The PDK used here is IHP SG13G2 with a modified .lib file: the timing, capacitance and power values were changed, while the .lef, .gds and wire RC files are unchanged. All results below are for the modified .lib, and differ from what the original PDK gives.

## src/rtl/pic_host_master.sv

```systemverilog
// Host-side bus master for an 8259-style PIC.
// Runs the ICW/OCW1 init sequence, forwards host OCW writes and performs
// the two-pulse interrupt-acknowledge cycle that captures the vector byte.
module pic_host_master #(
  parameter logic [4:0] VECTOR_BASE = 5'b00100,
  parameter bit         SNGL        = 1'b1,
  parameter bit         IC4         = 1'b1,
  parameter logic [7:0] ICW3_VAL    = 8'h00,
  parameter logic [7:0] ICW4_VAL    = 8'h01,
  parameter logic [7:0] INIT_MASK   = 8'h00,
  parameter int         STROBE_LEN  = 2
) (
  input  logic       clk,
  input  logic       reset,
  input  logic       start_init,
  output logic       init_done,
  output logic       busy,
  input  logic       ocw_req,
  input  logic       ocw_a0,
  input  logic [7:0] ocw_data,
  output logic       ocw_ack,
  input  logic       INT,
  output logic       INTA,
  output logic       wr,
  output logic       a0,
  output logic [7:0] data_out,
  output logic       data_oe,
  input  logic [7:0] data_in,
  output logic [7:0] vector_out,
  output logic       vector_valid
);

  localparam int            CW       = (STROBE_LEN > 1) ? $clog2(STROBE_LEN) : 1;
  localparam logic [CW-1:0] CNT_LAST = CW'(STROBE_LEN - 1);

  localparam logic [7:0] ICW1_VAL = {3'b000, 1'b1, 2'b00, SNGL, IC4};
  localparam logic [7:0] ICW2_VAL = {VECTOR_BASE, 3'b000};

  typedef enum logic [2:0] {
    IDLE,
    W_SETUP,
    W_STROBE,
    W_HOLD,
    A_PULSE1,
    A_GAP,
    A_PULSE2
  } state_t;

  typedef enum logic [2:0] {
    STEP_ICW1,
    STEP_ICW2,
    STEP_ICW3,
    STEP_ICW4,
    STEP_OCW1
  } step_t;

  state_t        state;
  step_t         step;
  step_t         next_step;
  logic [CW-1:0] cnt;
  logic          init_active;
  logic          host_txn;
  logic          step_a0;
  logic [7:0]    step_byte;

  // Register-select and byte for the current init step.
  always_comb begin
    step_a0   = 1'b1;
    step_byte = 8'h00;
    case (step)
      STEP_ICW1: begin
        step_a0   = 1'b0;
        step_byte = ICW1_VAL;
      end
      STEP_ICW2: step_byte = ICW2_VAL;
      STEP_ICW3: step_byte = ICW3_VAL;
      STEP_ICW4: step_byte = ICW4_VAL;
      STEP_OCW1: step_byte = INIT_MASK;
      default: begin
        step_a0   = 1'b1;
        step_byte = 8'h00;
      end
    endcase
  end

  // Which init step follows the current one; ICW3/ICW4 are skipped by configuration.
  always_comb begin
    next_step = STEP_OCW1;
    case (step)
      STEP_ICW1: next_step = STEP_ICW2;
      STEP_ICW2: next_step = !SNGL ? STEP_ICW3 : (IC4 ? STEP_ICW4 : STEP_OCW1);
      STEP_ICW3: next_step = IC4 ? STEP_ICW4 : STEP_OCW1;
      default:   next_step = STEP_OCW1;
    endcase
  end

  // Bus sequencer: arbitration in IDLE, write and INTA timing, all outputs registered.
  always_ff @(posedge clk) begin
    if (reset) begin
      state        <= IDLE;
      step         <= STEP_ICW1;
      cnt          <= '0;
      init_active  <= 1'b0;
      host_txn     <= 1'b0;
      init_done    <= 1'b0;
      busy         <= 1'b0;
      ocw_ack      <= 1'b0;
      INTA         <= 1'b1;
      wr           <= 1'b1;
      a0           <= 1'b0;
      data_out     <= 8'h00;
      data_oe      <= 1'b0;
      vector_out   <= 8'h00;
      vector_valid <= 1'b0;
    end else begin
      ocw_ack      <= 1'b0;
      vector_valid <= 1'b0;
      case (state)
        IDLE: begin
          if (start_init) begin
            init_active <= 1'b1;
            init_done   <= 1'b0;
            host_txn    <= 1'b0;
            step        <= STEP_ICW1;
            state       <= W_SETUP;
            busy        <= 1'b1;
            a0          <= 1'b0;
            data_out    <= ICW1_VAL;
            data_oe     <= 1'b1;
          end else if (init_active) begin
            state    <= W_SETUP;
            busy     <= 1'b1;
            a0       <= step_a0;
            data_out <= step_byte;
            data_oe  <= 1'b1;
          end else if (init_done && ocw_req) begin
            host_txn <= 1'b1;
            state    <= W_SETUP;
            busy     <= 1'b1;
            a0       <= ocw_a0;
            data_out <= ocw_data;
            data_oe  <= 1'b1;
          end else if (init_done && INT) begin
            state <= A_PULSE1;
            busy  <= 1'b1;
            INTA  <= 1'b0;
            cnt   <= '0;
          end
        end
        W_SETUP: begin
          state <= W_STROBE;
          wr    <= 1'b0;
          cnt   <= '0;
        end
        W_STROBE: begin
          if (cnt == CNT_LAST) begin
            state   <= W_HOLD;
            wr      <= 1'b1;
            ocw_ack <= host_txn;
          end else begin
            cnt <= cnt + 1'b1;
          end
        end
        W_HOLD: begin
          state    <= IDLE;
          busy     <= 1'b0;
          data_oe  <= 1'b0;
          a0       <= 1'b0;
          data_out <= 8'h00;
          if (host_txn) begin
            host_txn <= 1'b0;
          end else if (step == STEP_OCW1) begin
            init_active <= 1'b0;
            init_done   <= 1'b1;
          end else begin
            step <= next_step;
          end
        end
        A_PULSE1: begin
          if (cnt == CNT_LAST) begin
            state <= A_GAP;
            INTA  <= 1'b1;
          end else begin
            cnt <= cnt + 1'b1;
          end
        end
        A_GAP: begin
          state <= A_PULSE2;
          INTA  <= 1'b0;
          cnt   <= '0;
        end
        A_PULSE2: begin
          if (cnt == CNT_LAST) begin
            state        <= IDLE;
            busy         <= 1'b0;
            INTA         <= 1'b1;
            vector_out   <= data_in;
            vector_valid <= 1'b1;
          end else begin
            cnt <= cnt + 1'b1;
          end
        end
        default: begin
          state   <= IDLE;
          busy    <= 1'b0;
          INTA    <= 1'b1;
          wr      <= 1'b1;
          data_oe <= 1'b0;
        end
      endcase
    end
  end

endmodule
```

## config.mk

```make
export PLATFORM = ihp-sg13g2
export DESIGN_NAME = pic_host_master
export DESIGN_NICKNAME = d
export VERILOG_FILES = /design/src/rtl/pic_host_master.sv
export SDC_FILE = /design/constraint.sdc
export NUM_CORES = 1
export LEC_CHECK = 0
export BUFFER_PORTS_ARGS = -buffer_cell sg13g2_buf_2
export CELL_PAD_IN_SITES_DETAIL_PLACEMENT = 0
export CELL_PAD_IN_SITES_GLOBAL_PLACEMENT = 2
export CORE_ASPECT_RATIO = 1.2
export CORE_MARGIN = 30
export CORE_UTILIZATION = 34
export CTS_BUF_LIST = sg13g2_buf_16
export DETAILED_ROUTE_END_ITERATION = 10
export LIB_FILES = /design/modified/sg13g2_stdcell_typ_1p20V_25C.lib
export MAX_ROUTING_LAYER = Metal4
export PLACE_DENSITY_LB_ADDON = 0.1
export SYNTH_ARGS = -nofsm -noshare
export SYNTH_HDL_FRONTEND = slang
export SYNTH_SLANG_ARGS = --single-unit
```

## constraint.sdc

```tcl
create_clock -name clk -period 1.4 [get_ports clk]
set_clock_uncertainty 0.05 [all_clocks]
set_input_delay 0.07 -clock clk [delete_from_list [all_inputs] [get_ports clk]]
set_output_delay 0.07 -clock clk [all_outputs]
set_load 0.1 [all_outputs]
```

## ihp-sg13g2_excerpts/config.mk

```make
# Excerpt of ihp-sg13g2/config.mk
# The design's config.mk overrides what is set with ?=.
export DONT_USE_CELLS += \
sg13g2_lgcp_1 \
sg13g2_sighold \
sg13g2_slgcp_1 \
sg13g2_dfrbp_2
export IO_PLACER_V ?= Metal2
export IO_PLACER_H ?= Metal3
export MIN_ROUTING_LAYER    ?= Metal2
export MAX_ROUTING_LAYER    ?= Metal5
```

## ihp-sg13g2_excerpts/tech.lef

```lef
# Excerpt of ihp-sg13g2/lef/sg13g2_tech.lef
LAYER Metal1
  TYPE ROUTING ;
  DIRECTION HORIZONTAL ;
  PITCH 0.42 ;
  WIDTH 0.16 ;
END Metal1
LAYER Metal2
  TYPE ROUTING ;
  DIRECTION VERTICAL ;
  PITCH 0.48 ;
  WIDTH 0.20 ;
END Metal2
LAYER Metal3
  TYPE ROUTING ;
  DIRECTION HORIZONTAL ;
  PITCH 0.42 ;
  WIDTH 0.20 ;
END Metal3
LAYER Metal4
  TYPE ROUTING ;
  DIRECTION VERTICAL ;
  PITCH 0.48 ;
  WIDTH 0.20 ;
END Metal4
LAYER Metal5
  TYPE ROUTING ;
  DIRECTION HORIZONTAL ;
  PITCH 0.42 ;
  WIDTH 0.20 ;
END Metal5
# Excerpt of ihp-sg13g2/lef/sg13g2_stdcell.lef
SITE CoreSite
  CLASS CORE ;
  SIZE 0.48 BY 3.78 ;
END CoreSite
```

## ihp-sg13g2_excerpts/setRC.tcl

```tcl
# Excerpt of ihp-sg13g2/setRC.tcl
# Resistance in kohm and capacitance in pF, per um of wire. Final timing uses extracted values instead.
set_layer_rc -layer Metal2 -resistance 2.53519E-03 -capacitance 1.69121E-04
set_layer_rc -layer Metal3 -resistance 1.54329E-03 -capacitance 1.82832E-04
set_layer_rc -layer Metal4 -resistance 6.31424E-04 -capacitance 1.66454E-04
set_layer_rc -layer Metal5 -resistance 6.84051E-04 -capacitance 8.57431E-05
set_wire_rc -signal -resistance 2.07259E-03 -capacitance 1.73072E-04
set_wire_rc -clock -resistance 2.48603E-03 -capacitance 1.44812E-04
```

## ihp-sg13g2_excerpts/modified/cells.lib

```liberty
/* modified .lib: these are not the original PDK's values */
/* An excerpt, not the whole library; the values are the modified ones that the flow read. Cells:
   for some kinds of gate, the type with the most total area after synthesis (run 1). It also covers
   part of the worst setup path after synthesis (run 1). Delay tables are given for some arcs of
   that path, cut to the rows and columns near its slews and loads. The other tables are samples,
   cut to their first index points. Other cells, attributes and tables are omitted. */
/* /design/modified/sg13g2_stdcell_typ_1p20V_25C.lib (modified) */
library (sg13g2_stdcell_typ_1p20V_25C) {
  delay_model : table_lookup;
  capacitive_load_unit (1,pf);
  leakage_power_unit : "1pW";
  time_unit : "1ns";
  voltage_unit : "1V";
  nom_voltage : 1.2;
  power_lut_template (POWER_7x7ds1) {
    variable_1 : input_transition_time;
    variable_2 : total_output_net_capacitance;
  }
  lu_table_template (TIMING_DELAY_7x7ds1) {
    variable_1 : input_net_transition;
    variable_2 : total_output_net_capacitance;
  }
  power_lut_template (passive_POWER_7x1ds1) {
    variable_1 : input_transition_time;
  }
  cell (sg13g2_a21oi_1) {
    area : 9.072;
    cell_leakage_power : 157.978;
    pin (Y) {
      direction : "output";
      function : "!((A1*A2)+B1)";
      max_capacitance : 0.3;
      timing () {
        related_pin : "A2";
        timing_sense : negative_unate;
        timing_type : combinational;
        cell_rise (TIMING_DELAY_7x7ds1) {
          index_1 ("0.0186, 0.0966");
          index_2 ("0.001, 0.0234");
          values ( \
            "0.0384618, 0.130516", \
            "0.0581871, 0.153746" \
          );
        }
      }
      internal_power () {
        related_pin : "B1";
        rise_power (POWER_7x7ds1) {
          index_1 ("0.0186, 0.0966, 0.174");
          index_2 ("0.001, 0.0234");
          values ( \
            "0.00196225, 0.00235377", \
            "0.00191024, 0.00213601", \
            "0.00204499, 0.00206903" \
          );
        }
      }
    }
    pin (A1) {
      direction : "input";
      capacitance : 0.002381;
    }
    pin (A2) {
      direction : "input";
      capacitance : 0.0024091;
    }
    pin (B1) {
      direction : "input";
      capacitance : 0.00227385;
    }
  }
  cell (sg13g2_and2_1) {
    area : 9.072;
    cell_leakage_power : 116.969;
    pin (X) {
      direction : "output";
      function : "(A*B)";
      max_capacitance : 0.3;
      timing () {
        related_pin : "A";
        timing_sense : positive_unate;
        timing_type : combinational;
        cell_rise (TIMING_DELAY_7x7ds1) {
          index_1 ("0.0186, 0.0966, 0.174");
          index_2 ("0.001, 0.0234");
          values ( \
            "0.0841978, 0.171554", \
            "0.125079, 0.213671", \
            "0.151906, 0.241548" \
          );
        }
      }
    }
    pin (A) {
      direction : "input";
      capacitance : 0.0021866;
    }
    pin (B) {
      direction : "input";
      capacitance : 0.00218106;
    }
  }
  cell (sg13g2_buf_8) {
    area : 23.5872;
    cell_leakage_power : 623.421;
    pin (X) {
      direction : "output";
      function : "A";
      max_capacitance : 2.4;
      timing () {
        related_pin : "A";
        timing_sense : positive_unate;
        timing_type : combinational;
        cell_rise (TIMING_DELAY_7x7ds1) {
          index_1 ("0.0186, 0.0966, 0.174");
          index_2 ("0.001, 0.1872");
          values ( \
            "0.0737489, 0.169899", \
            "0.123656, 0.221357", \
            "0.156124, 0.256418" \
          );
        }
      }
    }
    pin (A) {
      direction : "input";
      capacitance : 0.00796618;
    }
  }
  cell (sg13g2_dfrbpq_1) {
    area : 48.9888;
    cell_leakage_power : 699.407;
    pin (Q) {
      direction : "output";
      function : "IQ";
      max_capacitance : 0.3;
      timing () {
        related_pin : "CLK";
        timing_sense : non_unate;
        timing_type : rising_edge;
        cell_rise (TIMING_DELAY_7x7ds1) {
          index_1 ("0.0186, 0.0966");
          index_2 ("0.108, 0.18, 0.3");
          values ( \
            "0.611421, 0.878318, 1.32294", \
            "0.662318, 0.929385, 1.37488" \
          );
        }
      }
    }
    pin (CLK) {
      direction : "input";
      capacitance : 0.00288047;
      internal_power () {
        rise_power (passive_POWER_7x1ds1) {
          index_1 ("0.0186, 0.0966");
          values ( \
            "0.0164597, 0.0158841" \
          );
        }
      }
    }
    pin (D) {
      direction : "input";
      capacitance : 0.0014764;
    }
    pin (RESET_B) {
      direction : "input";
      capacitance : 0.00529013;
    }
    ff (IQ,IQN) {
      clear : "RESET_B'";
      clocked_on : "CLK";
      next_state : "D";
    }
  }
  cell (sg13g2_inv_1) {
    area : 5.4432;
    cell_leakage_power : 54.1828;
    pin (Y) {
      direction : "output";
      function : "!(A)";
      max_capacitance : 0.3;
      timing () {
        related_pin : "A";
        timing_sense : negative_unate;
        timing_type : combinational;
        cell_rise (TIMING_DELAY_7x7ds1) {
          index_1 ("0.0186, 0.0966");
          index_2 ("0.001, 0.0234");
          values ( \
            "0.0267341, 0.110366", \
            "0.0517834, 0.165593" \
          );
        }
      }
    }
    pin (A) {
      direction : "input";
      capacitance : 0.00283878;
    }
  }
  cell (sg13g2_nand2_1) {
    area : 7.2576;
    cell_leakage_power : 69.8712;
    pin (Y) {
      direction : "output";
      function : "!(A*B)";
      max_capacitance : 0.3;
      timing () {
        related_pin : "A";
        timing_sense : negative_unate;
        timing_type : combinational;
        cell_fall (TIMING_DELAY_7x7ds1) {
          index_1 ("0.3294, 0.6408, 1.263");
          index_2 ("0.001, 0.0234");
          values ( \
            "0.0983341, 0.303443", \
            "0.127721, 0.400875", \
            "0.16865, 0.540857" \
          );
        }
      }
      timing () {
        related_pin : "B";
        timing_sense : negative_unate;
        timing_type : combinational;
        cell_fall (TIMING_DELAY_7x7ds1) {
          index_1 ("0.0966, 0.174, 0.3294");
          index_2 ("0.001, 0.0234");
          values ( \
            "0.0704394, 0.194771", \
            "0.087286, 0.231704", \
            "0.108953, 0.292151" \
          );
        }
      }
      internal_power () {
        related_pin : "B";
        rise_power (POWER_7x7ds1) {
          index_1 ("0.0186, 0.0966, 0.174");
          index_2 ("0.001, 0.0234, 0.039");
          values ( \
            "0.00178388, 0.0019188, 0.00189623", \
            "0.00164437, 0.00179431, 0.00179907", \
            "0.00175076, 0.00173792, 0.00177185" \
          );
        }
      }
    }
    pin (A) {
      direction : "input";
      capacitance : 0.00294365;
    }
    pin (B) {
      direction : "input";
      capacitance : 0.00303768;
    }
  }
  cell (sg13g2_nor2_1) {
    area : 7.2576;
    cell_leakage_power : 117.751;
    pin (Y) {
      direction : "output";
      function : "!(A+B)";
      max_capacitance : 0.3;
    }
    pin (A) {
      direction : "input";
      capacitance : 0.0031319;
    }
    pin (B) {
      direction : "input";
      capacitance : 0.00300663;
    }
  }
  cell (sg13g2_nor3_1) {
    area : 9.072;
    pin (Y) {
      direction : "output";
      function : "!(A+B+C)";
      max_capacitance : 0.3;
      timing () {
        related_pin : "B";
        timing_sense : negative_unate;
        timing_type : combinational;
        cell_rise (TIMING_DELAY_7x7ds1) {
          index_1 ("0.0966, 0.174, 0.3294");
          index_2 ("0.001, 0.0234");
          values ( \
            "0.0858698, 0.266016", \
            "0.100056, 0.289368", \
            "0.118762, 0.333951" \
          );
        }
      }
    }
    pin (A) {
      direction : "input";
      capacitance : 0.00310131;
    }
    pin (B) {
      direction : "input";
      capacitance : 0.00311293;
    }
    pin (C) {
      direction : "input";
      capacitance : 0.00298572;
    }
  }
  cell (sg13g2_o21ai_1) {
    area : 9.072;
    cell_leakage_power : 154.501;
    pin (Y) {
      direction : "output";
      function : "!((A1+A2)*B1)";
      max_capacitance : 0.3;
      timing () {
        related_pin : "A1";
        timing_sense : negative_unate;
        timing_type : combinational;
        cell_rise (TIMING_DELAY_7x7ds1) {
          index_1 ("0.0186, 0.0966");
          index_2 ("0.001, 0.0234");
          values ( \
            "0.0755309, 0.252699", \
            "0.107744, 0.289316" \
          );
        }
      }
    }
    pin (A1) {
      direction : "input";
      capacitance : 0.0030344;
    }
    pin (A2) {
      direction : "input";
      capacitance : 0.00300654;
    }
    pin (B1) {
      direction : "input";
      capacitance : 0.00288867;
    }
  }
  cell (sg13g2_or2_1) {
    area : 9.072;
    cell_leakage_power : 127.533;
    pin (X) {
      direction : "output";
      function : "(A+B)";
      max_capacitance : 0.3;
      timing () {
        related_pin : "A";
        timing_sense : positive_unate;
        timing_type : combinational;
        cell_rise (TIMING_DELAY_7x7ds1) {
          index_1 ("0.0186, 0.0966");
          index_2 ("0.001, 0.0234, 0.039");
          values ( \
            "0.0682037, 0.148033, 0.200587", \
            "0.113172, 0.193634, 0.246252" \
          );
        }
      }
    }
    pin (A) {
      direction : "input";
      capacitance : 0.00271563;
    }
    pin (B) {
      direction : "input";
      capacitance : 0.00252683;
    }
  }
  cell (sg13g2_tiehi) {
    area : 7.2576;
    cell_leakage_power : 73.7439;
    pin (L_HI) {
      direction : "output";
      function : "1";
    }
  }
  cell (sg13g2_xor2_1) {
    area : 14.5152;
    cell_leakage_power : 312.341;
    pin (X) {
      direction : "output";
      function : "(A^B)";
      max_capacitance : 0.3;
      timing () {
        related_pin : "A";
        timing_sense : non_unate;
        timing_type : combinational;
        cell_rise (TIMING_DELAY_7x7ds1) {
          index_1 ("0.0186, 0.0966");
          index_2 ("0.001, 0.0234");
          values ( \
            "0.0428701, 0.139187", \
            "0.0637579, 0.16335" \
          );
        }
      }
    }
    pin (A) {
      direction : "input";
      capacitance : 0.00482603;
    }
    pin (B) {
      direction : "input";
      capacitance : 0.00431391;
    }
  }
}
```

The following results are with the modified .lib, not the original.
## The excerpt's cells in the synthesized netlist (run 1)

Instances and area:

| cell type | count | area of all instances (µm²) |
|---|---|---|
| dfrbpq_1 | 33 | 1616.6 |
| a21oi_1 | 28 | 254.0 |
| nand2_1 | 29 | 210.5 |
| nor2_1 | 16 | 116.1 |
| o21ai_1 | 12 | 108.9 |
| buf_8 | 4 | 94.3 |
| inv_1 | 9 | 49.0 |
| nor3_1 | 4 | 36.3 |
| or2_1 | 4 | 36.3 |
| and2_1 | 2 | 18.1 |
| xor2_1 | 1 | 14.5 |
| tiehi | 1 | 7.3 |
| other types (15) | 45 | 469.7 |
| total | 188 | 3031.7 |

## Slew, load and delay along the worst setup path after synthesis (run 1)

No wires, ideal clock.

- Kind: register to register
- Clock arrival at the launching flip-flop: 0.0000 ns

Arc by arc:

| cell type | pins | edge in and out | input transition (ns) | fanout | load capacitance (pF) | cell delay (ns) | output arrival (ns) |
|---|---|---|---|---|---|---|---|
| dfrbpq_1 | CLK -> Q | rise -> rise | 0.0000 | 5 | 0.1104 | 0.6080 | 0.6080 |
| nand2_1 | A -> Y | rise -> fall | 0.6053 | 5 | 0.0143 | 0.2818 | 0.8898 |
| nor3_1 | B -> Y | fall -> rise | 0.2243 | 6 | 0.0161 | 0.2390 | 1.1288 |
| nand2_1 | B -> Y | rise -> fall | 0.2221 | 1 | 0.0024 | 0.1036 | 1.2324 |
| a21oi_1 | A2 -> Y | fall -> rise | 0.0603 | 1 | 0.0015 | 0.0510 | 1.2834 |

- Arrival: 1.2834 ns
- Data required time: 1.1872 ns
- Setup slack: -0.0961 ns

The following results are with the modified .lib, not the original.
==> impl_metrics.py, run 1 <==
metrics = {
    "clocking": {
        "ctsHtreeMaxLevel": 3,
        "path_clk_slew_ns": 0.03,
        "cts_root_buf": "buf_16",
        "clock_latency_ns": 0.22,
        "cts.sinks": 33,
        "cts_buffers": 9,
        "cts_tree": "done",
        "clock_path_buffers": 2,
    },
    "grt": {
        "antenna_found_initial": 0,
        "grt_pass1_vias": 1680,
        "grt_start_max_net_pins": 9,
        "grt_usage_pct": 5.94,
        "grt_overflow_total": 0,
        "grt_first_pass_wirelength_um": 10900,
    },
    "worst_setup_path": {
        "critPathKind": "flop to flop",
        "end_kind": "flop",
        "crit_required_ns": 1.40,
        "startpoint": "state[2]$_SDFFE_PP0P_",
        "cp_max_fo": 8,
        "startpoint_type": "flop",
        "r2r_start": "state[2]$_SDFFE_PP0P_",
        "crit_chain": "buf_2 -> nand4_1 -> buf_1 -> nand2_1 -> a21oi_1",
        "cp_slowest_cell": "dfrbpq_1",
        "cpPeakStageDelay_ns": 0.35,
        "crit_arrival_ns": 1.26,
    },
    "timing": {
        "rsz0062_at_grt": "no",
        "finalHoldViolations": 0,
        "min_period_ns": 1.26,
        "period_share_pct": 90.1,
        "tns_ns": 0,
        "max-slew-margin-rel_pct": 88.2,
        "tightest_slew_ns": 0.297,
        "setup_viol_count_final": 0,
        "drv_fanout": 0,
        "fmax_mhz": 793,
        "maxSlewViolCount": 0,
    },
    "detailed_routing": {
        "wl_per_cell_um": 22.7,
        "drc_errors": 0,
        "vias": 1506,
        "first_pass_iters": 4,
        "antenna_left": 0,
        "drt_iter0_markers": 42,
        "via_per_inst": 4.94,
        "drt_wl_total_um": 6940,
    },
    "placement": {
        "place_congestion": 0.644,
        "dpl.hpwl_um": 5600,
        "place_area_mm2": 0.00368,
        "port-buffer-count": 45,
    },
    "synth": {
        "synthCells": 188,
        "synth.avg_cell_area_um2": 16.1,
        "seq_area_frac_synth_pct": 53.3,
        "synth_area_leader_cell": "dfrbpq_1",
        "synth_cell_types": 27,
        "synth.area.top_cells": "dfrbpq_1, a21oi_1, nand2_1",
        "syn_area_mm2": 0.00303,
        "synth-seq-cells": 33,
        "synth_top_area_share_pct": 53.3,
        "synth_warnings": 1,
    },
    "final_layout": {
        "area_growth_pct": 43.9,
        "nets": 322,
        "antenna_cells": 0,
        "layout-drive-gt1-share_pct": 20.7,
        "final_area_mm2": 0.00436,
    },
    "floorplan": {
        "dieHeight_um": 163,
        "io_pins": 46,
        "fp-row-count": 27,
        "start_util_pct": 34.6,
        "die_w_um": 146,
        "dieArea_mm2": 0.0239,
        "coreArea_mm2": 0.00877,
        "taps": 0,
    },
    "flow_run": {
        "max-cap-violations": 0,
    },
    "hold_path": {
        "hp-class": "primary input to flop",
        "min-delay-start": "reset",
    },
    "power": {
        "total_power_mw": 4.38,
        "cellPowerDensity_mw_per_mm2": 1000,
        "irDropWorstVdd_v": 0.00612,
        "leakagePower_nw": 365,
    },
    "run_status": {
        "status": "completed",
    },
}
layout by cell type (no fill, tap or decap), types with 8 or more instances in the layout:
cell and count:
buf_16 9, o21ai_1 12, tiehi 33, a21oi_1 28, nand2_1 29, nand3_1 10, inv_1 16, buf_2 49
nor2_1 16, dfrbpq_1 32, dlygate4sd3_1 13, nand2b_1 8, buf_1 16
cells in the mapped netlist:
master / n
dfrbpq_1: 33
nand2_1: 29
a21oi_1: 28
nor2_1: 16
o21ai_1: 12
nand3_1: 10
inv_1: 9
nand2b_1: 8
a22oi_1: 5
buf_1: 4
buf_8: 4
nor3_1: 4
or2_1: 4
a221oi_1: 3
nor2b_1: 3
nor4_1: 3
and2_1: 2
nor3_2: 2
a21o_1: 1
buf_2: 1
buf_4: 1
nand3b_1: 1
nand4_1: 1
or3_1: 1
or3_2: 1
tiehi: 1
xor2_1: 1
repair_timing:
| action | in CTS | in global routing |
|---|---|---|
| resized for setup | 0 | 1 |
| endpoints found under the setup margin | 0 | 8 |
| hold endpoints to repair | 13 | 0 |
| setup buffers | 0 | 1 |
| hold buffers | 13 | 0 |
registers in the layout, indices dropped and copies added, names as in the netlist:
name and cells:
step 3, init_done 1, ocw_ack 1, a0 1, data_oe 1, init_active 1
busy 1, wr 1, INTA 1, cnt 1, host_txn 1, vector_valid 1
state 3, data_out 8, vector_out 8
per-layer routing:
layer	vias up	share of wire [%]	wire [um]	global-route usage, %
Metal1	865	-	-	-
Metal2	629	58	4020	11.3
Metal3	12	41	2860	6.38
Metal4	0	0.85	59	0
Metal5	-	0	0	-
report_power, final:
group,total (mW),internal [mW],switching [mW]
clock,1.34,0.995,0.346
combinational,0.823,0.272,0.552
sequential,2.21,2.14,0.0675
kinds of logic (layout without fill, tap and decap cells):
family,Yosys count,count (layout),share of synthesized area [%]
buf+inv,19,104,6.46
compound gates,49,49,15.6
flops,33,33,53.3
other cells,1,33,0.239
xor+xnor,1,1,0.479
simple gates,85,85,23.9
worst paths after layout:
path / to / slack, ns / cells after the start
worst max-delay path: vector_out[0]$_SDFFE_PP0P_ / 0.14 / 5
worst min-delay path: data_out[5]$_SDFFE_PP0P_ / 0.01 / 2
worst max register to register: vector_out[0]$_SDFFE_PP0P_ / 0.14 / 5
worst min register to register: vector_out[4]$_SDFFE_PP0P_ / 0.31 / 2
worst max-delay path: cells and delay by family, from the launching register on:
kind	cells	cell delay (ns)
AOI/OAI and AO/OA	1	0.04
buffers and inverters	2	0.40
DFF	1	0.35
and+or+nand+nor	2	0.26
per-stage QoR:
stage / hold slack (ns) / setup WS (ns) / cells / utilization (%)
3_5_place_dp: 0.211 / 0.0693 / 275 / 41.9
5_1_grt: 0.0261 / 0.00935 / 305 / 49.7
4_1_cts: 0.0142 / 0.0488 / 304 / 49.5
2_1_floorplan: 0.104 / 0.125 / 220 / -
3_3_place_gp: 0.212 / 0.0530 / 275 / 41.9
6_report: 0.0128 / 0.139 / 305 / 49.7
final cells by class:
type	count	area, um^2
multi-input combinational	135	1210
inverter	9	49.0
clock buffer	9	408
sequential	33	1620
clock inverter	7	38.1
tie	33	240
timing repair buffer	79	797
fill	548	4410
No activity file was read; power rests on OpenSTA's default activity.
==> run 2: changes to the inputs <==
CTS_BUF_LIST = default   (was sg13g2_buf_16)
The following results are with the modified .lib, not the original.
==> impl_metrics.py, run 2 (same netlist as run 1, synthesis figures left out) <==
metrics = {
    "worst_setup_path": {
        "crit_buf_inv": 2,
        "critPathKind": "flop to flop",
        "crit_required_ns": 1.50,
        "cp_slowest_cell": "dfrbpq_1",
        "crit_chain": "buf_2 -> nand4_1 -> buf_1 -> nand2_1 -> a21oi_1",
        "cp_max_fo": 8,
        "end_kind": "flop",
        "startpoint_type": "flop",
        "cpPeakStageDelay_ns": 0.36,
        "crit_arrival_ns": 1.38,
        "cp_top_family": "buffers and inverters",
    },
    "floorplan": {
        "coreArea_mm2": 0.00877,
        "fp-row-count": 27,
        "taps": 0,
        "dieArea_mm2": 0.0239,
        "dieHeight_um": 163,
        "io_pins": 46,
        "start_util_pct": 34.6,
        "die_w_um": 146,
    },
    "timing": {
        "min_period_ns": 1.28,
        "setup_viol_count_final": 0,
        "maxSlewViolCount": 0,
        "rsz0062_at_grt": "no",
        "max-slew-margin-rel_pct": 88.2,
        "period_share_pct": 91.4,
        "fmax_mhz": 781,
        "drv_fanout": 0,
        "hold_ws_ns": 0.00797,
        "finalHoldViolations": 0,
        "tns_ns": 0,
        "tightest_slew_ns": 0.297,
    },
    "clocking": {
        "cts_root_buf": "buf_4",
        "clock_latency_ns": 0.31,
        "cts.sinks": 33,
        "cts_tree": "done",
        "path_clk_slew_ns": 0.05,
        "clock_path_buffers": 2,
        "ctsHtreeMaxLevel": 3,
        "cts_buffers": 9,
    },
    "detailed_routing": {
        "vias": 1551,
        "drt_wl_total_um": 6990,
        "via_per_inst": 5.04,
        "highest_layer": "Metal4",
        "metal2_length_um": 3990,
        "drc_errors": 0,
        "first_pass_iters": 4,
        "drt_iter0_markers": 61,
        "wl_per_cell_um": 22.7,
        "antenna_left": 0,
        "wl_metal4_um": 66,
        "metal3_wirelength_um": 2940,
    },
    "flow_run": {
        "max-cap-violations": 0,
    },
    "run_status": {
        "status": "completed",
    },
    "hold_path": {
        "hp-class": "primary input to flop",
    },
    "final_layout": {
        "ff_latch_area_mm2": 0.00162,
        "largest_registers": "data_out: 8 flops, vector_out: 8 flops",
        "layout-drive-gt1-share_pct": 20.5,
        "multi_input_area_mm2": 0.00121,
        "area_growth_pct": 36.3,
        "fill_cells": 566,
        "final_common_cell": "buf_2",
        "layout_common_cells": "buf_2, tiehi, dfrbpq_1",
        "antenna_cells": 0,
        "nets": 325,
    },
    "grt": {
        "grt_overflow_total": 0,
        "grt_usage_pct": 5.91,
        "grt_first_pass_wirelength_um": 10900,
        "antenna_found_initial": 0,
        "grt_pass1_vias": 1706,
        "grt_start_max_net_pins": 9,
    },
    "placement": {
        "place_congestion": 0.644,
        "dpl.hpwl_um": 5600,
        "port-buffer-count": 45,
    },
    "power": {
        "irDropWorstVdd_v": 0.0125,
        "leakagePower_nw": 375,
        "cellPowerDensity_mw_per_mm2": 856,
    },
}
==> run 2: changes by cell type in the layout (fill, tap and decap cells not counted), sizes merged <==
cell / change
dlygate4sd3: +3
==> run 2: what timing repair did <==
action                                  CTS  global route
gates resized for setup                   0             1
setup buffers                             0             1
endpoints found under the setup margin    0             8
hold endpoints to repair                 16             1
hold buffers                             15             1
==> run 2: path summary, 6_finish.rpt <==
path / start / end / slack, ns / cells after the start
min: ocw_a0 / a0$_SDFFE_PP0P_ / 0.008 / 4
min reg2reg: vector_out[4]$_SDFFE_PP0P_ / vector_out[4]$_SDFFE_PP0P_ / 0.31 / 2
max: state[2]$_SDFFE_PP0P_ / vector_out[0]$_SDFFE_PP0P_ / 0.12 / 5
max reg2reg: state[2]$_SDFFE_PP0P_ / vector_out[0]$_SDFFE_PP0P_ / 0.12 / 5
==> run 2: worst min-delay path: stages <==
cell	delay [ns]
buf_2	0.08
nor2_1	0.05
or3_2	0.10
a21oi_1	0.04
==> run 2: stage by stage <==
stage / std cells / worst slack [ns] / total power [mW] / cell area, um^2 / utilization (%)
6_report: 308 / 0.120 / 3.54 / 4130 / 47.1
5_1_grt: 308 / 0.00365 / 3.69 / 4130 / 47.1
4_1_cts: 306 / 0.0289 / 3.56 / 4090 / 46.7
3_5_place_dp: 275 / 0.0693 / 3.04 / 3680 / 41.9
3_3_place_gp: 275 / 0.0530 / 3.04 / 3680 / 41.9
2_1_floorplan: 220 / 0.125 / 2.88 / 3270 / -
==> run 2: power by group <==
part	switching (mW)	internal, mW	total (mW)
Combinational	0.551	0.276	0.827
Sequential	0.0691	2.13	2.20
Clock	0.243	0.265	0.508
==> run 2: metal layers <==
| metal | vias up | GRT usage [%] |
|---|---|---|
| Metal5 | - | - |
| Metal4 | 0 | 0 |
| Metal3 | 8 | 6.48 |
| Metal2 | 671 | 11.1 |
| Metal1 | 872 | - |
==> run 2: final cells by class <==
class	instances	share of cell area, %
Clock buffer	9	3.16
Clock inverter	7	0.922
Inverter	9	1.19
Multi-Input combinational cell	135	29.3
Sequential cell	33	39.2
Tie cell	33	5.79
Timing Repair Buffer	82	20.5
==> run 3: changes to the inputs <==
--- a/config.mk
+++ b/config.mk
@@ -17,2 +17,3 @@
 export PLACE_DENSITY_LB_ADDON = 0.1
+export SLEW_MARGIN = 15
 export SYNTH_ARGS = -nofsm -noshare
--- a/constraint.sdc
+++ b/constraint.sdc
@@ -4,2 +4,2 @@
 set_output_delay 0.07 -clock clk [all_outputs]
-set_load 0.1 [all_outputs]
+set_load 0.05 [all_outputs]
The following results are with the modified .lib, not the original.
==> impl_metrics.py, run 3 (same netlist as run 1, synthesis figures left out) <==
metrics = {
    "detailed_routing": {
        "metal2_length_um": 4000,
        "wl_per_cell_um": 22.7,
        "first_pass_iters": 4,
        "vias": 1585,
        "drt_wl_total_um": 7070,
        "metal3_wirelength_um": 2970,
        "wl_metal4_um": 90,
        "highest_layer": "Metal4",
        "antenna_left": 0,
        "via_per_inst": 5.10,
        "drc_errors": 0,
        "drt_iter0_markers": 47,
    },
    "worst_setup_path": {
        "cp_max_fo": 8,
        "crit_arrival_ns": 1.39,
        "r2r_end": "vector_out[3]$_SDFFE_PP0P_",
        "critPathKind": "flop to flop",
        "rrSetupSlack_ns": 0.11,
        "startpoint_type": "flop",
        "crit_required_ns": 1.50,
        "end_kind": "flop",
        "r2r_start": "state[0]$_SDFFE_PP0P_",
        "reg2reg_depth": 6,
    },
    "grt": {
        "grt_overflow_total": 0,
        "grt_pass1_vias": 1779,
        "grt_start_max_net_pins": 9,
        "antenna_found_initial": 0,
        "grt_usage_pct": 6.00,
        "grt_first_pass_wirelength_um": 11200,
    },
    "clocking": {
        "cts_resized": 0,
        "cts_root_buf": "buf_4",
        "cts_tree": "done",
        "clock_latency_ns": 0.31,
        "ctsHtreeMaxLevel": 3,
        "cts.sinks": 33,
        "cts_buffers": 9,
        "clock_path_buffers": 2,
        "path_clk_slew_ns": 0.05,
    },
    "final_layout": {
        "final_common_cell": "buf_2",
        "stdcell_count": 311,
        "ff_latch_area_mm2": 0.00162,
        "layout_common_cells": "buf_2, dfrbpq_1, tiehi",
        "nets": 328,
        "fill_cells": 565,
        "layout-drive-gt1-share_pct": 19.6,
        "area_growth_pct": 36.3,
        "antenna_cells": 0,
        "multi_input_area_mm2": 0.00121,
        "largest_registers": "data_out: 8 flops, vector_out: 8 flops",
    },
    "timing": {
        "tightest_slew_ns": 0.218,
        "drv_fanout": 0,
        "rsz0062_at_grt": "no",
        "maxSlewViolCount": 0,
        "timing.final.ws_setup_ns": 0.111,
        "tns_ns": 0,
        "period_share_pct": 92.1,
        "min_period_ns": 1.29,
        "fmax_mhz": 776,
        "finalHoldViolations": 0,
        "max-slew-margin-rel_pct": 91.3,
        "setup_viol_count_final": 0,
    },
    "floorplan": {
        "taps": 0,
        "start_util_pct": 34.6,
        "io_pins": 46,
        "dieHeight_um": 163,
        "dieArea_mm2": 0.0239,
        "die_w_um": 146,
        "coreArea_mm2": 0.00877,
        "fp-row-count": 27,
    },
    "power": {
        "leakagePower_nw": 377,
        "irDropWorstVdd_v": 0.00524,
        "total_power_mw": 3.43,
        "cellPowerDensity_mw_per_mm2": 829,
    },
    "hold_path": {
        "hp-class": "primary input to flop",
        "min-delay-start": "ocw_data[4]",
        "whs_path_depth": 4,
        "hold_end": "data_out[4]$_SDFFE_PP0P_",
    },
    "placement": {
        "dpl.hpwl_um": 5570,
        "dp.cells": 278,
        "pre_cts_slack_ns": 0.0979,
        "port-buffer-count": 45,
        "place_congestion": 0.633,
    },
    "flow_run": {
        "max-cap-violations": 0,
    },
    "run_status": {
        "status": "completed",
    },
}
[run 3: cell count changes in the layout (fill, tap and decap cells not counted)]
cell / previous run / this run
dfrbpq_2: 1 / 0
buf_2: 49 / 48
buf_1: 16 / 22
dfrbpq_1: 32 / 33
dlygate4sd3_1: 16 / 14
[run 3: critical path, cell delays in order, from the launching register on]
cell and delay (ns):
dfrbpq_1 0.32, buf_1 0.17, nand2b_1 0.20, nor3_2 0.13, buf_8 0.14, nand2_1 0.07, a21oi_1 0.05
[run 3: layout make-up]
class	count	area share, %
Sequential cell	33	39.1
Multi-Input combinational cell	135	29.3
Timing Repair Buffer	85	20.5
Tie cell	33	5.79
Clock buffer	9	3.16
Inverter	9	1.19
Clock inverter	7	0.922
[run 3: per-layer routing]
metal   track usage (%)  vias to the layer above
Metal1                -                      881
Metal2             11.2                      692
Metal3             6.60                       12
Metal4                0                        0
Metal5                -                        -
[run 3: power by group]
part | internal [mW] | switching [mW] | total [mW]
Clock | 0.265 | 0.245 | 0.511
Combinational | 0.284 | 0.433 | 0.717
Sequential | 2.13 | 0.0683 | 2.20
Total | 2.68 | 0.747 | 3.43
[run 3: repair_timing]
item / CTS / global route
hold buffers: 14 / 0
setup buffers: 0 / 3
endpoints found under the setup margin: 0 / 9
endpoints found under the hold margin: 15 / 0
[run 3: how the worst max path moves through the flow]
stage,from,to,slack [ns],cells after the start
floorplan,init_done$_SDFFE_PP0P_,data_out[0]$_SDFFE_PP0P_,0.14,5
detailed placement,state[0]$_SDFFE_PP0P_,vector_out[3]$_SDFFE_PP0P_,0.1,5
CTS,state[0]$_SDFFE_PP0P_,vector_out[3]$_SDFFE_PP0P_,0.07,5
global route,state[0]$_SDFFE_PP0P_,vector_out[3]$_SDFFE_PP0P_,0.02,6
finish,state[0]$_SDFFE_PP0P_,vector_out[3]$_SDFFE_PP0P_,0.11,6
global placement,state[0]$_SDFFE_PP0P_,vector_out[0]$_SDFFE_PP0P_,0.08,5
[run 3: per-stage QoR]
| stage | hold WS (ns) | instance area [um^2] | util [%] |
|---|---|---|---|
| finish | 0.0197 | 4130 | 47.1 |
| global route | 0.00647 | 4130 | 47.1 |
| CTS | 0.00538 | 4100 | 46.7 |
| detailed placement | 0.216 | 3700 | 42.2 |
| global placement | 0.211 | 3700 | 42.2 |
| floorplan | 0.104 | 3260 | - |
